<file path="src/rtl/fetch_ctrl_pkg.sv">
// Shared encodings for the fetch-stage sequencer: FSM states, PC-source select values, NOP word.
package pipe_ctrl_pkg;
   typedef enum logic [1:0] {
      BOOT  = 2'd0,
      RUN   = 2'd1,
      WAIT  = 2'd2,
      FLUSH = 2'd3
   } fetch_state_e;

   localparam logic        PC_SEL_SEQ   = 1'b0;
   localparam logic        PC_SEL_REDIR = 1'b1;
   localparam logic [31:0] NOP_INSN     = 32'h0000_0013;
endpackage

</file>
<file path="src/rtl/fetch_ctrl_if.sv">
// Handshake bundle between the fetch sequencer (master) and the IF datapath / hazard logic (slave).
interface fetch_ctrl_if;
   logic        is_bj;
   logic [31:0] bj_addr;
   logic        load_use;
   logic        im_ready;
   logic        pc_we;
   logic        pc_sel;
   logic [31:0] redirect_addr;
   logic        ifid_we;
   logic        ifid_flush;
   logic        idex_flush;
   logic        fetch_valid;
   logic [31:0] stall_cycles;
   logic [31:0] redirect_count;

   modport master (
      input  is_bj, bj_addr, load_use, im_ready,
      output pc_we, pc_sel, redirect_addr, ifid_we, ifid_flush, idex_flush, fetch_valid,
      output stall_cycles, redirect_count
   );

   modport slave (
      output is_bj, bj_addr, load_use, im_ready,
      input  pc_we, pc_sel, redirect_addr, ifid_we, ifid_flush, idex_flush, fetch_valid,
      input  stall_cycles, redirect_count
   );
endinterface

</file>
<file path="src/rtl/fetch_ctrl_sat_counter.sv">
// 32-bit (default) saturating up-counter with synchronous clear; clear wins over increment.
module sat_counter #(
   parameter int W = 32
) (
   input  logic         clk,
   input  logic         clr_i,
   input  logic         inc_i,
   output logic [W-1:0] cnt_o
);
   logic [W-1:0] cnt_q, cnt_d;

   always_comb begin
      cnt_d = cnt_q;
      if (clr_i)
         cnt_d = '0;
      else if (inc_i && (cnt_q != {W{1'b1}}))
         cnt_d = cnt_q + 1'b1;
   end

   always_ff @(posedge clk) cnt_q <= cnt_d;

   assign cnt_o = cnt_q;
endmodule

</file>
<file path="src/rtl/fetch_ctrl.sv">
// Fetch-stage sequencer: PC enable/select, IF/ID hold, IF/ID + ID/EX bubbles, boot hold-off.
// Perf counters are built only when FETCH_CTRL_PERF_EN is defined; otherwise the ports read 0.
module fetch_ctrl
   import pipe_ctrl_pkg::*;
#(
   parameter logic [31:0] RESET_PC      = 32'h0000_0000,
   parameter int          BOOT_HOLD     = 4,
   parameter int          FLUSH_BUBBLES = 1
) (
   input  logic          clk,
   input  logic          reset,
   fetch_ctrl_if.master  bus
);
   localparam logic [3:0] BOOT_LAST  = 4'(BOOT_HOLD - 1);
   localparam logic [3:0] FLUSH_LOAD = 4'(FLUSH_BUBBLES - 1);

   fetch_state_e state_q, state_d;
   logic [3:0]   cnt_q, cnt_d;
   logic         pend_q, pend_d;
   logic [31:0]  pend_addr_q, pend_addr_d;

   logic        pc_we, pc_sel, ifid_we, ifid_flush, idex_flush, fetch_valid, run_rules;
   logic [31:0] redir;

   always_comb begin
      state_d     = state_q;
      cnt_d       = cnt_q;
      pend_d      = pend_q;
      pend_addr_d = pend_addr_q;
      pc_we       = 1'b0;
      pc_sel      = PC_SEL_SEQ;
      redir       = pend_addr_q;
      ifid_we     = 1'b0;
      ifid_flush  = 1'b0;
      idex_flush  = 1'b0;
      fetch_valid = 1'b0;
      run_rules   = 1'b0;

      unique case (state_q)
         BOOT: begin
            ifid_flush = 1'b1;
            idex_flush = 1'b1;
            redir      = RESET_PC;
            if (cnt_q == BOOT_LAST) begin
               pc_we   = 1'b1;
               pc_sel  = PC_SEL_REDIR;
               state_d = RUN;
            end else begin
               cnt_d = cnt_q + 4'd1;
            end
         end
         RUN: run_rules = 1'b1;
         WAIT: begin
            if (bus.is_bj || (bus.im_ready && !pend_q)) begin
               run_rules = 1'b1;
            end else if (!bus.im_ready) begin
               ifid_flush = 1'b1;
            end else begin
               // memory returned with a redirect parked: issue it now
               pc_we      = 1'b1;
               pc_sel     = PC_SEL_REDIR;
               redir      = pend_addr_q;
               ifid_flush = 1'b1;
               pend_d     = 1'b0;
               cnt_d      = FLUSH_LOAD;
               state_d    = (FLUSH_BUBBLES > 1) ? FLUSH : RUN;
            end
         end
         FLUSH: begin
            if (bus.is_bj) begin
               run_rules = 1'b1;
            end else begin
               ifid_flush = 1'b1;
               pc_we      = bus.im_ready;
               cnt_d      = (cnt_q == 4'd0) ? 4'd0 : cnt_q - 4'd1;
               if (cnt_q <= 4'd1) state_d = RUN;
            end
         end
         default: state_d = BOOT;
      endcase

      if (run_rules) begin
         state_d = RUN;
         if (bus.is_bj && bus.im_ready) begin
            pc_we      = 1'b1;
            pc_sel     = PC_SEL_REDIR;
            redir      = bus.bj_addr;
            ifid_flush = 1'b1;
            idex_flush = 1'b1;
            pend_d     = 1'b0;
            cnt_d      = FLUSH_LOAD;
            if (FLUSH_BUBBLES > 1) state_d = FLUSH;
         end else if (bus.is_bj) begin
            pend_d      = 1'b1;
            pend_addr_d = bus.bj_addr;
            ifid_flush  = 1'b1;
            idex_flush  = 1'b1;
            state_d     = WAIT;
         end else if (!bus.im_ready) begin
            ifid_flush = 1'b1;
            state_d    = WAIT;
         end else if (bus.load_use) begin
            idex_flush  = 1'b1;
            fetch_valid = 1'b1;
         end else begin
            pc_we       = 1'b1;
            ifid_we     = 1'b1;
            fetch_valid = 1'b1;
         end
      end

      if (reset) begin
         pc_we       = 1'b0;
         pc_sel      = PC_SEL_SEQ;
         redir       = RESET_PC;
         ifid_we     = 1'b0;
         ifid_flush  = 1'b1;
         idex_flush  = 1'b1;
         fetch_valid = 1'b0;
      end
   end

   always_ff @(posedge clk) begin
      if (reset) begin
         state_q     <= BOOT;
         cnt_q       <= 4'd0;
         pend_q      <= 1'b0;
         pend_addr_q <= RESET_PC;
      end else begin
         state_q     <= state_d;
         cnt_q       <= cnt_d;
         pend_q      <= pend_d;
         pend_addr_q <= pend_addr_d;
      end
   end

   assign bus.pc_we         = pc_we;
   assign bus.pc_sel        = pc_sel;
   assign bus.redirect_addr = redir;
   assign bus.ifid_we       = ifid_we;
   assign bus.ifid_flush    = ifid_flush;
   assign bus.idex_flush    = idex_flush;
   assign bus.fetch_valid   = fetch_valid;

`ifdef FETCH_CTRL_PERF_EN
   logic stall_inc, redir_inc;
   assign stall_inc = !reset && (state_q != BOOT) && !pc_we;
   assign redir_inc = !reset && (state_q != BOOT) && pc_we && (pc_sel == PC_SEL_REDIR);

   sat_counter #(.W(32)) u_stall_cnt (
      .clk   (clk),
      .clr_i (reset),
      .inc_i (stall_inc),
      .cnt_o (bus.stall_cycles)
   );

   sat_counter #(.W(32)) u_redir_cnt (
      .clk   (clk),
      .clr_i (reset),
      .inc_i (redir_inc),
      .cnt_o (bus.redirect_count)
   );
`else
   assign bus.stall_cycles   = 32'h0;
   assign bus.redirect_count = 32'h0;
`endif
endmodule

</file>
<file path="src/flat_wrapper.sv">
// flat-port wrapper written by rule: the top's interface ports become plain ports
module fetch_ctrl_flat import pipe_ctrl_pkg::*;
#(
   parameter logic [31:0] RESET_PC      = 32'h0000_0000,
   parameter int          BOOT_HOLD     = 4,
   parameter int          FLUSH_BUBBLES = 1
)
  (clk, reset, bus_is_bj, bus_bj_addr, bus_load_use, bus_im_ready, bus_pc_we, bus_pc_sel, bus_redirect_addr, bus_ifid_we, bus_ifid_flush, bus_idex_flush, bus_fetch_valid, bus_stall_cycles, bus_redirect_count);
  fetch_ctrl_if bus_i ();
  input  logic clk;
  input  logic reset;
  input wire logic [$bits(bus_i.is_bj)-1:0] bus_is_bj;
  input wire logic [$bits(bus_i.bj_addr)-1:0] bus_bj_addr;
  input wire logic [$bits(bus_i.load_use)-1:0] bus_load_use;
  input wire logic [$bits(bus_i.im_ready)-1:0] bus_im_ready;
  output wire logic [$bits(bus_i.pc_we)-1:0] bus_pc_we;
  output wire logic [$bits(bus_i.pc_sel)-1:0] bus_pc_sel;
  output wire logic [$bits(bus_i.redirect_addr)-1:0] bus_redirect_addr;
  output wire logic [$bits(bus_i.ifid_we)-1:0] bus_ifid_we;
  output wire logic [$bits(bus_i.ifid_flush)-1:0] bus_ifid_flush;
  output wire logic [$bits(bus_i.idex_flush)-1:0] bus_idex_flush;
  output wire logic [$bits(bus_i.fetch_valid)-1:0] bus_fetch_valid;
  output wire logic [$bits(bus_i.stall_cycles)-1:0] bus_stall_cycles;
  output wire logic [$bits(bus_i.redirect_count)-1:0] bus_redirect_count;
  assign bus_i.is_bj = bus_is_bj;
  assign bus_i.bj_addr = bus_bj_addr;
  assign bus_i.load_use = bus_load_use;
  assign bus_i.im_ready = bus_im_ready;
  assign bus_pc_we = bus_i.pc_we;
  assign bus_pc_sel = bus_i.pc_sel;
  assign bus_redirect_addr = bus_i.redirect_addr;
  assign bus_ifid_we = bus_i.ifid_we;
  assign bus_ifid_flush = bus_i.ifid_flush;
  assign bus_idex_flush = bus_i.idex_flush;
  assign bus_fetch_valid = bus_i.fetch_valid;
  assign bus_stall_cycles = bus_i.stall_cycles;
  assign bus_redirect_count = bus_i.redirect_count;
  fetch_ctrl #(.RESET_PC(RESET_PC), .BOOT_HOLD(BOOT_HOLD), .FLUSH_BUBBLES(FLUSH_BUBBLES)) u_core (.clk(clk), .reset(reset), .bus(bus_i));
endmodule
</file>
<file path="config.mk">
export PLATFORM = ihp-sg13g2
export DESIGN_NAME = fetch_ctrl_flat
export DESIGN_NICKNAME = d
export VERILOG_FILES = /design/src/rtl/fetch_ctrl_pkg.sv /design/src/rtl/fetch_ctrl_if.sv /design/src/rtl/fetch_ctrl_sat_counter.sv /design/src/rtl/fetch_ctrl.sv /design/src/flat_wrapper.sv
export SDC_FILE = /design/constraint.sdc
export NUM_CORES = 1
export LEC_CHECK = 0
export ABC_AREA = 1
export CORE_MARGIN = 20
export CORE_UTILIZATION = 43
export DETAILED_ROUTE_END_ITERATION = 8
export DONT_BUFFER_PORTS = 1
export REMOVE_ABC_BUFFERS = 1
export SLEW_MARGIN = 20
export SYNTH_ARGS = -nofsm -noshare
export SYNTH_HDL_FRONTEND = slang
export SYNTH_SLANG_ARGS = --single-unit
</file>
<file path="constraint.sdc">
create_clock -name clk -period 1.1 [get_ports clk]
set_input_delay 0.11 -clock clk [delete_from_list [all_inputs] [get_ports clk]]
set_output_delay 0.11 -clock clk [all_outputs]
set_load 0.02 [all_outputs]
</file>
==> flow_metrics.py, run 1 <==
metrics = {
    "outcome": {
        "outcome": "finished, violations left",
        "violations": "setup timing",
    },
    "placement": {
        "post_dp_cell_area_um2": 5600,
        "portBuffers": 0,
        "dp_cells": 507,
        "gp_congestion": 0.543,
        "place_hpwl_um": 9490,
        "pre_cts_ws_ns": -0.0447,
    },
    "routing": {
        "drt-total-wl_um": 11500,
        "num_vias": 2527,
        "ant_nets": 0,
        "metal3WireLength_um": 4670,
        "drc_errors": 0,
        "wire_per_inst_um": 21.5,
        "wirelength_metal2_um": 6690,
        "vias_per_cell": 4.74,
        "drt-initial-drc-count": 180,
        "firstDrtPassIters": 4,
        "wl_metal4_um": 120,
    },
    "timing": {
        "hold_violations": 0,
        "maxSlewViolCount": 0,
        "setup-tns-final_ns": -4.58,
        "fin_hold_ws_ns": 0.0231,
        "max_freq_mhz": 795,
        "period_share_pct": 114,
        "max_slew_margin_pct": 92.3,
        "rsz0062_at_grt": "true",
        "worst_pin_slew_ns": 0.192,
        "drv_fanout": 0,
        "fin_crit_ns": 1.26,
        "setup_slack_ns": -0.158,
        "finClkSkew_ns": 0.00684,
        "setup_viol": 38,
    },
    "yosys": {
        "synthCells": 415,
        "synth_seq_cells": 39,
        "synth_top_area_share_pct": 39.3,
        "synth_area_leaders": "dfrbpq_1 (39%), buf_1 (11%), nand2_1 (9.4%), inv_1 (9.1%), o21ai_1 (8.4%)",
        "synth_cell_types": 22,
        "synthFlopType": "dfrbpq_1",
        "yosysTopAreaCell": "dfrbpq_1",
        "ys_seq_area_share_pct": 39.3,
        "synth_most_common_cell": "inv_1",
        "syn_area_um2": 4860,
        "syn_avg_cell_area_um2": 11.7,
        "synth_commonest_cells": "inv_1 (81), buf_1 (72), nand2_1 (63)",
        "ys_warn_count": 1,
    },
    "die": {
        "core-area_um2": 10800,
        "die_area_um2": 21400,
        "start_util_pct": 44.9,
        "die_w_um": 146,
        "rows": 27,
        "ios": 139,
        "taps": 0,
        "die_h_um": 146,
    },
    "critical_path": {
        "startpoint_type": "flip-flop",
        "path_max_fanout": 6,
        "arrival_ns": 1.15,
        "required_ns": 0.99,
        "crit_type": "flip-flop to output pin",
        "worstSetupEndpointType": "output pin",
    },
    "clock_network": {
        "path_clk_slew_ns": 0.05,
        "htreeDepth": 3,
        "cts_tree": "done",
        "cts_buffers": 9,
        "cts_buffer_depth": 2,
        "clock-sinks": 39,
        "root_buffer": "buf_4",
        "insertion_delay_ns": 0.23,
    },
    "pwr": {
        "comb_power_share_pct": 28.2,
        "total_power_mw": 4.13,
        "peakVddDrop_mv": 7.58,
        "clockPowerShare_pct": 15.3,
        "power.switching_mw": 1.14,
        "leakagePower_nw": 315,
        "p_int_mw": 2.98,
        "p_sw_share_pct": 27.6,
        "p_seq_share_pct": 56.5,
        "power_density_nw_per_um2": 685,
    },
    "cells_and_area": {
        "multiInputGateArea_um2": 1860,
        "antenna_cells": 0,
        "final_cells": 533,
        "final_nets": 571,
        "nFillCells": 681,
        "final_area_um2": 6020,
        "layout-drive-gt1-share_pct": 17.6,
        "area_delta_synth_final_pct": 24.0,
        "seq_area_um2": 1910,
        "utilization_pct": 55.6,
    },
    "global_routing": {
        "grt_pass1_vias": 2567,
        "metal4_usage_pct": 0,
        "grt_overflow": 0,
        "antenna_found_initial": 0,
        "grt_max_degree": 9,
        "grt_util_metal2_pct": 19.8,
        "grt-busiest-layer": "Metal2",
        "grtUsageTotal_pct": 7.30,
        "grt_pass1_wl_um": 17500,
        "grtUsagemetal3_pct": 10.6,
    },
    "min_path": {
        "hold_path.class": "input port to flip-flop",
    },
    "run": {
        "maxCapViolations": 0,
    },
}
==> final cells by class <==
| cell class | count | share of cell area, % |
|---|---|---|
| multi-input combinational | 209 | 30.8 |
| inverter | 83 | 7.80 |
| timing repair buffer | 89 | 14.9 |
| sequential | 39 | 31.8 |
| clock buffer | 9 | 2.17 |
| clock inverter | 1 | 0.0904 |
| tie | 103 | 12.4 |
==> what timing repair did <==
item                                    in CTS  in global routing
resized for setup                           31                 14
endpoints found under the setup margin      38                 55
endpoints found under the hold margin        2                  0
pin swaps                                    7                  7
hold buffers                                 1                  0
setup buffers                               10                  5
==> final timing paths <==
| kind | startpoint | to | slack [ns] | cells past startpoint |
|---|---|---|---|---|
| max | u_core.state_q[1]$_SDFFE_PP0P_ | bus_redirect_addr[8] | -0.16 | 9 |
| min | bus_bj_addr[17] | u_core.pend_addr_q[17]$_SDFFE_PP0P_ | 0.02 | 2 |
| max reg2reg | u_core.state_q[0]$_SDFFE_PP0P_ | u_core.pend_addr_q[5]$_SDFFE_PP0P_ | 0.08 | 8 |
| min reg2reg | u_core.pend_addr_q[22]$_SDFFE_PP0P_ | u_core.pend_addr_q[22]$_SDFFE_PP0P_ | 0.29 | 2 |
==> cell families after synthesis <==
kind of cell           count (synthesis)  share of synthesized area, %
other                                  2                         0.299
AND/OR/NAND/NOR                      100                          16.4
XOR/XNOR                               1                         0.299
buffers and inverters                165                          22.7
AO/OA/AOI/OAI                        108                          21.0
flip-flops                            39                          39.3
==> cell usage in the layout (no fill, tap or decap) <==
master,n
dlygate4sd3_1,1
o21ai_1,45
nand2_2,8
inv_4,2
nor3_2,1
xnor2_1,1
dfrbpq_2,2
nor2_2,5
tiehi,39
inv_2,4
tielo,64
nand3_1,10
a21oi_1,41
buf_8,7
a22oi_1,22
inv_1,78
dfrbpq_1,37
nor2_1,7
nor3_1,3
buf_2,51
nor2b_1,4
nand2_1,58
buf_1,25
nand4_1,2
nand2b_1,2
buf_4,14
==> power groups by stage <==
stage                     clock [mW]  sequential [mW]  combinational [mW]
after global placement             0             2.34                1.01
final                          0.631             2.33                1.17
after floorplan                    0             2.34               0.677
after detailed placement           0             2.35                1.03
after CTS                      0.658             2.33                1.11
after global routing           0.706             2.35                1.29
==> metal layers <==
| metal | share of wire [%] | vias up |
|---|---|---|
| Metal5 | 0 | - |
| Metal2 | 58 | 1096 |
| Metal1 | - | 1409 |
| Metal4 | 1.0 | 0 |
| Metal3 | 41 | 22 |
==> registers in the layout (all words and copies together), names as in the netlist <==
register / cells
u_core.state_q: 2
u_core.cnt_q: 4
u_core.pend_q: 1
u_core.pend_addr_q: 32
==> worst max-delay path, cell delays in order (launching register included) <==
cell and delay [ns]:
dfrbpq_2 0.20, nor2_2 0.04, nor2_2 0.06, nand2_2 0.09, inv_4 0.05, nand2_2 0.07
buf_8 0.10, buf_8 0.07, o21ai_1 0.11, buf_2 0.13
No activity file was read; power rests on OpenSTA's default activity.
==> run 2, diff against run 1 <==
--- a/config.mk
+++ b/config.mk
@@ -7,9 +7,10 @@
 export LEC_CHECK = 0
 export ABC_AREA = 1
 export CORE_MARGIN = 20
-export CORE_UTILIZATION = 43
+export CORE_UTILIZATION = 55
 export DETAILED_ROUTE_END_ITERATION = 8
 export DONT_BUFFER_PORTS = 1
+export PLACE_DENSITY = 0.72
 export REMOVE_ABC_BUFFERS = 1
 export SLEW_MARGIN = 20
 export SYNTH_ARGS = -nofsm -noshare
==> constraint.sdc (replaced) <==
create_clock -name clk -period 1.5 [get_ports clk]
set_input_delay 0.15 -clock clk [delete_from_list [all_inputs] [get_ports clk]]
set_output_delay 0.15 -clock clk [all_outputs]
set_load 0.02 [all_outputs]
==> flow_metrics.py, run 2 (synthesis results as in run 1) <==
metrics = {
    "placement": {
        "pre_cts_ws_ns": 0.187,
        "dp_cells": 494,
        "portBuffers": 0,
        "gp_congestion": 0.529,
        "place_hpwl_um": 9180,
    },
    "min_path": {
        "worstHoldPathCells": 2,
        "min-delay-start": "bus_bj_addr[14]",
        "hold_path.class": "input port to flip-flop",
        "hold_path_end": "u_core.pend_addr_q[14]$_SDFFE_PP0P_",
    },
    "clock_network": {
        "cts_buffer_depth": 2,
        "root_buffer": "buf_4",
        "path_clk_slew_ns": 0.04,
        "htreeDepth": 3,
        "cts_tree": "done",
        "cts_buffers": 9,
        "insertion_delay_ns": 0.22,
        "clock-sinks": 39,
    },
    "die": {
        "start_util_pct": 57.2,
        "ios": 139,
        "die_area_um2": 17900,
        "die_h_um": 134,
        "core-area_um2": 8490,
        "die_w_um": 134,
        "rows": 24,
        "taps": 0,
    },
    "routing": {
        "drt-initial-drc-count": 181,
        "num_vias": 2467,
        "drc_errors": 0,
        "firstDrtPassIters": 4,
        "wire_per_inst_um": 21.0,
        "drt-total-wl_um": 10700,
        "ant_nets": 0,
        "wl_metal4_um": 308,
        "vias_per_cell": 4.85,
        "metal3WireLength_um": 4180,
        "wirelength_metal2_um": 6220,
    },
    "timing": {
        "setup_slack_ns": 0.117,
        "finClkSkew_ns": 0.00304,
        "max_slew_margin_pct": 89.3,
        "setup_viol": 0,
        "period_share_pct": 92.2,
        "rsz0062_at_grt": "true",
        "worst_pin_slew_ns": 0.268,
        "fin_hold_ws_ns": 0.0706,
        "max_freq_mhz": 723,
        "fin_crit_ns": 1.38,
        "setup-tns-final_ns": 0,
        "maxSlewViolCount": 0,
        "hold_violations": 0,
        "drv_fanout": 0,
    },
    "outcome": {
        "outcome": "complete, no violations",
    },
    "pwr": {
        "total_power_mw": 2.89,
        "power_density_nw_per_um2": 511,
        "leakagePower_nw": 195,
        "peakVddDrop_mv": 6.18,
    },
    "critical_path": {
        "crit_type": "flip-flop to output pin",
        "arrival_ns": 1.23,
        "rr_worst_depth": 7,
        "r2r_slack_ns": 0.35,
        "worstSetupEndpointType": "output pin",
        "startpoint_type": "flip-flop",
        "path_max_fanout": 6,
        "reg2reg_to": "u_core.pend_addr_q[31]$_SDFFE_PP0P_",
        "r2r-start": "u_core.state_q[1]$_SDFFE_PP0P_",
        "required_ns": 1.35,
    },
    "cells_and_area": {
        "largest_reg_flops": 32,
        "final_nets": 547,
        "layout-drive-gt1-share_pct": 12.2,
        "area_delta_synth_final_pct": 16.3,
        "largest_register": "u_core.pend_addr_q",
        "antenna_cells": 0,
        "final_cell_mix": "inv_1 (82), tielo (64), nand2_1 (63), o21ai_1 (45)",
        "top_regs": "u_core.pend_addr_q x32, u_core.cnt_q x4, u_core.state_q x2",
        "layout_commonest_cell": "inv_1",
        "final_cells": 509,
    },
    "global_routing": {
        "grt_max_degree": 9,
        "grt_pass1_vias": 2379,
        "grt_pass1_wl_um": 16300,
        "antenna_found_initial": 0,
        "grt_overflow": 0,
        "grtUsageTotal_pct": 8.24,
    },
    "run": {
        "maxCapViolations": 0,
    },
}
-- run 2: worst max path at each step --
stage               cells after the start  slack [ns]                            endpoint                           start
floorplan                               5       -0.22  u_core.pend_addr_q[0]$_SDFFE_PP0P_  u_core.state_q[0]$_SDFFE_PP0P_
finish                                  9        0.12                bus_redirect_addr[1]  u_core.state_q[0]$_SDFFE_PP0P_
global route                            8      -0.004                bus_redirect_addr[1]  u_core.state_q[1]$_SDFFE_PP0P_
CTS                                     8        0.01                bus_redirect_addr[1]  u_core.state_q[0]$_SDFFE_PP0P_
global placement                        9        0.27                bus_redirect_addr[7]  u_core.state_q[0]$_SDFFE_PP0P_
detailed placement                      9        0.19                bus_redirect_addr[4]  u_core.state_q[0]$_SDFFE_PP0P_
-- run 2: per-stage QoR --
step                      cell area, um2  util, %
final                               5650     66.5
after CTS                           5620     66.2
after global routing                5650     66.5
after global placement              5450     64.2
after floorplan                     4940        -
after detailed placement            5450     64.2
-- run 2: power by group --
| part | total, mW | switching (mW) | internal [mW] |
|---|---|---|---|
| sequential | 1.72 | 0.0773 | 1.65 |
| clock | 0.448 | 0.226 | 0.222 |
| combinational | 0.715 | 0.488 | 0.226 |
| total | 2.89 | 0.792 | 2.10 |
-- run 2: layer usage --
| layer | track usage, % | share of wire, % | up-vias |
|---|---|---|---|
| Metal3 | 11.3 | 39 | 52 |
| Metal4 | 0 | 2.9 | 0 |
| Metal5 | 0 | 0 | - |
| Metal2 | 23.2 | 58 | 1059 |
| Metal1 | - | - | 1356 |
-- run 2: repair_timing --
item                                    in CTS  in global routing
pin swaps                                    2                  1
gates resized for setup                      1                  7
endpoints found under the setup margin       9                 33
endpoints found under the hold margin        2                  0
hold buffers                                 1                  0
cloned                                       0                  0
setup buffers                                2                  2
-- run 2: critical path: stages, from the launching register on --
cell      delay [ns]
dfrbpq_2        0.21
nor2_2          0.11
nor2_2          0.08
nand2_2         0.05
nand2_2         0.09
nor2_2          0.09
buf_2           0.12
nand2_1         0.08
o21ai_1         0.06
buf_2           0.13
-- run 2: cell type report --
type / count / area, um2
inverter: 83 / 455
tie: 103 / 748
timing repair buffer: 65 / 570
clock buffer: 9 / 131
multi-input combinational: 209 / 1830
sequential: 39 / 1910
clock inverter: 1 / 5.44
fill: 474 / 2840
==> run 3, diff against run 2 <==
--- a/config.mk
+++ b/config.mk
@@ -10,7 +10,8 @@
 export CORE_UTILIZATION = 55
 export DETAILED_ROUTE_END_ITERATION = 8
 export DONT_BUFFER_PORTS = 1
-export PLACE_DENSITY = 0.72
+export MAX_ROUTING_LAYER = Metal4
+export PLACE_DENSITY_LB_ADDON = 0.2
 export REMOVE_ABC_BUFFERS = 1
 export SLEW_MARGIN = 20
 export SYNTH_ARGS = -nofsm -noshare
==> flow_metrics.py, run 3 (synthesis results as in run 1) <==
metrics = {
    "routing": {
        "drc_errors": 0,
        "wirelength_metal2_um": 6620,
        "ant_nets": 0,
        "wl_metal4_um": 338,
        "firstDrtPassIters": 4,
        "drt-initial-drc-count": 148,
        "drt-total-wl_um": 11000,
        "num_vias": 2473,
        "metal3WireLength_um": 4010,
        "vias_per_cell": 4.84,
        "wire_per_inst_um": 21.5,
    },
    "die": {
        "die_area_um2": 17900,
        "core-area_um2": 8490,
        "ios": 139,
        "die_h_um": 134,
        "die_w_um": 134,
        "rows": 24,
        "start_util_pct": 57.2,
        "taps": 0,
    },
    "timing": {
        "maxSlewViolCount": 0,
        "max_freq_mhz": 714,
        "drv_fanout": 0,
        "setup_viol": 0,
        "period_share_pct": 93.4,
        "finClkSkew_ns": 0.00458,
        "max_slew_margin_pct": 89.1,
        "worst_pin_slew_ns": 0.273,
        "fin_crit_ns": 1.40,
        "rsz0062_at_grt": "false",
        "hold_violations": 0,
    },
    "pwr": {
        "total_power_mw": 2.89,
        "peakVddDrop_mv": 5.52,
        "power.switching_mw": 0.796,
        "p_seq_share_pct": 59.6,
        "p_int_mw": 2.09,
        "p_sw_share_pct": 27.6,
        "leakagePower_nw": 193,
        "clockPowerShare_pct": 15.8,
        "power_density_nw_per_um2": 510,
        "comb_power_share_pct": 24.6,
    },
    "critical_path": {
        "arrival_ns": 1.25,
        "worstSetupEndpointType": "output pin",
        "path_max_fanout": 8,
        "crit_type": "flip-flop to output pin",
        "required_ns": 1.35,
        "startpoint_type": "flip-flop",
    },
    "global_routing": {
        "grtUsageTotal_pct": 11.8,
        "antenna_found_initial": 0,
        "grt_overflow": 0,
        "grt_max_degree": 9,
        "grt_pass1_wl_um": 16500,
        "grt_pass1_vias": 2436,
    },
    "outcome": {
        "outcome": "complete, no violations",
    },
    "placement": {
        "place_hpwl_um": 9440,
        "portBuffers": 0,
        "dp_cells": 498,
        "gp_congestion": 0.687,
    },
    "cells_and_area": {
        "largest_register": "u_core.pend_addr_q",
        "final_cells": 511,
        "area_delta_synth_final_pct": 16.5,
        "layout-drive-gt1-share_pct": 11.2,
        "antenna_cells": 0,
        "largest_reg_flops": 32,
        "layout_commonest_cell": "inv_1",
        "final_cell_mix": "inv_1 (82), tielo (64), nand2_1 (63), o21ai_1 (45), a21oi_1 (41)",
        "final_nets": 549,
        "top_regs": "u_core.pend_addr_q x32, u_core.cnt_q x4, u_core.state_q x2",
    },
    "clock_network": {
        "root_buffer": "buf_4",
        "cts_buffer_depth": 2,
        "htreeDepth": 3,
        "insertion_delay_ns": 0.22,
        "path_clk_slew_ns": 0.04,
        "clock-sinks": 39,
        "cts_buffers": 9,
        "cts_tree": "done",
    },
    "min_path": {
        "hold_path.class": "input port to flip-flop",
    },
    "run": {
        "maxCapViolations": 0,
    },
}
[run 3: changes by cell type in the layout (fill, tap and decap cells not counted)]
| cell | before | now |
|---|---|---|
| buf_1 | 21 | 28 |
| buf_4 | 11 | 12 |
| buf_2 | 41 | 35 |
[run 3: timing repair]
item | in CTS | in global routing
pin swaps | 0 | 1
resized for setup | 2 | 6
setup buffers | 0 | 2
hold endpoints to repair | 2 | 0
hold buffers | 1 | 0
setup endpoints to repair | 9 | 31
[run 3: layer usage]
| metal | global-route usage [%] | part of all wire [%] | vias up |
|---|---|---|---|
| Metal2 | 24.4 | 60 | 1047 |
| Metal5 | - | 0 | - |
| Metal1 | - | - | 1364 |
| Metal4 | 0.482 | 3.1 | 0 |
| Metal3 | 11.0 | 37 | 62 |
[run 3: per-stage QoR]
stage	instance area, um2	hold slack (ns)	utilization, %	setup TNS (ns)	setup slack, ns
finish	5660	0.0646	66.7	0	0.0986
global route	5660	0.0427	66.7	0	0.00242
CTS	5630	0.0552	66.3	0	0.0124
detailed placement	5470	0.215	64.4	0	0.206
global placement	5470	0.215	64.4	0	0.237
floorplan	4940	0.203	-	-7.00	-0.216
[run 3: final cells by class]
class / instances / area (um2)
Clock buffer: 9 / 131
Tie cell: 103 / 748
Clock inverter: 1 / 5.44
Sequential cell: 39 / 1910
Timing Repair Buffer: 67 / 581
Multi-Input combinational cell: 209 / 1830
Inverter: 83 / 455
Fill cell: 482 / 2830
[run 3: path summary, 6_finish.rpt]
path / start / slack, ns / endpoint / cells past startpoint
worst min-delay path: bus_bj_addr[5] / 0.06 / u_core.pend_addr_q[5]$_SDFFE_PP0P_ / 2
worst max register to register: u_core.state_q[0]$_SDFFE_PP0P_ / 0.36 / u_core.pend_addr_q[15]$_SDFFE_PP0P_ / 7
worst max-delay path: u_core.state_q[0]$_SDFFE_PP0P_ / 0.1 / bus_redirect_addr[5] / 9
worst min register to register: u_core.pend_addr_q[29]$_SDFFE_PP0P_ / 0.29 / u_core.pend_addr_q[29]$_SDFFE_PP0P_ / 2
[run 3: power by group through the flow]
stage	clock, mW	sequential, mW	combinational (mW)
5_1_grt	0.509	1.73	0.802
3_5_place_dp	0	1.74	0.684
6_report	0.456	1.72	0.710
3_3_place_gp	0	1.73	0.663
4_1_cts	0.468	1.72	0.690
2_1_floorplan	0	1.72	0.496
[run 3: critical path: stages (launching register included)]
cell and delay [ns]:
dfrbpq_2 0.21, nor2_2 0.11, nor2_2 0.07, nand2_2 0.05, nand2_2 0.10, nor2_2 0.11, buf_4 0.14, nand2_1 0.06
o21ai_1 0.06, buf_2 0.13
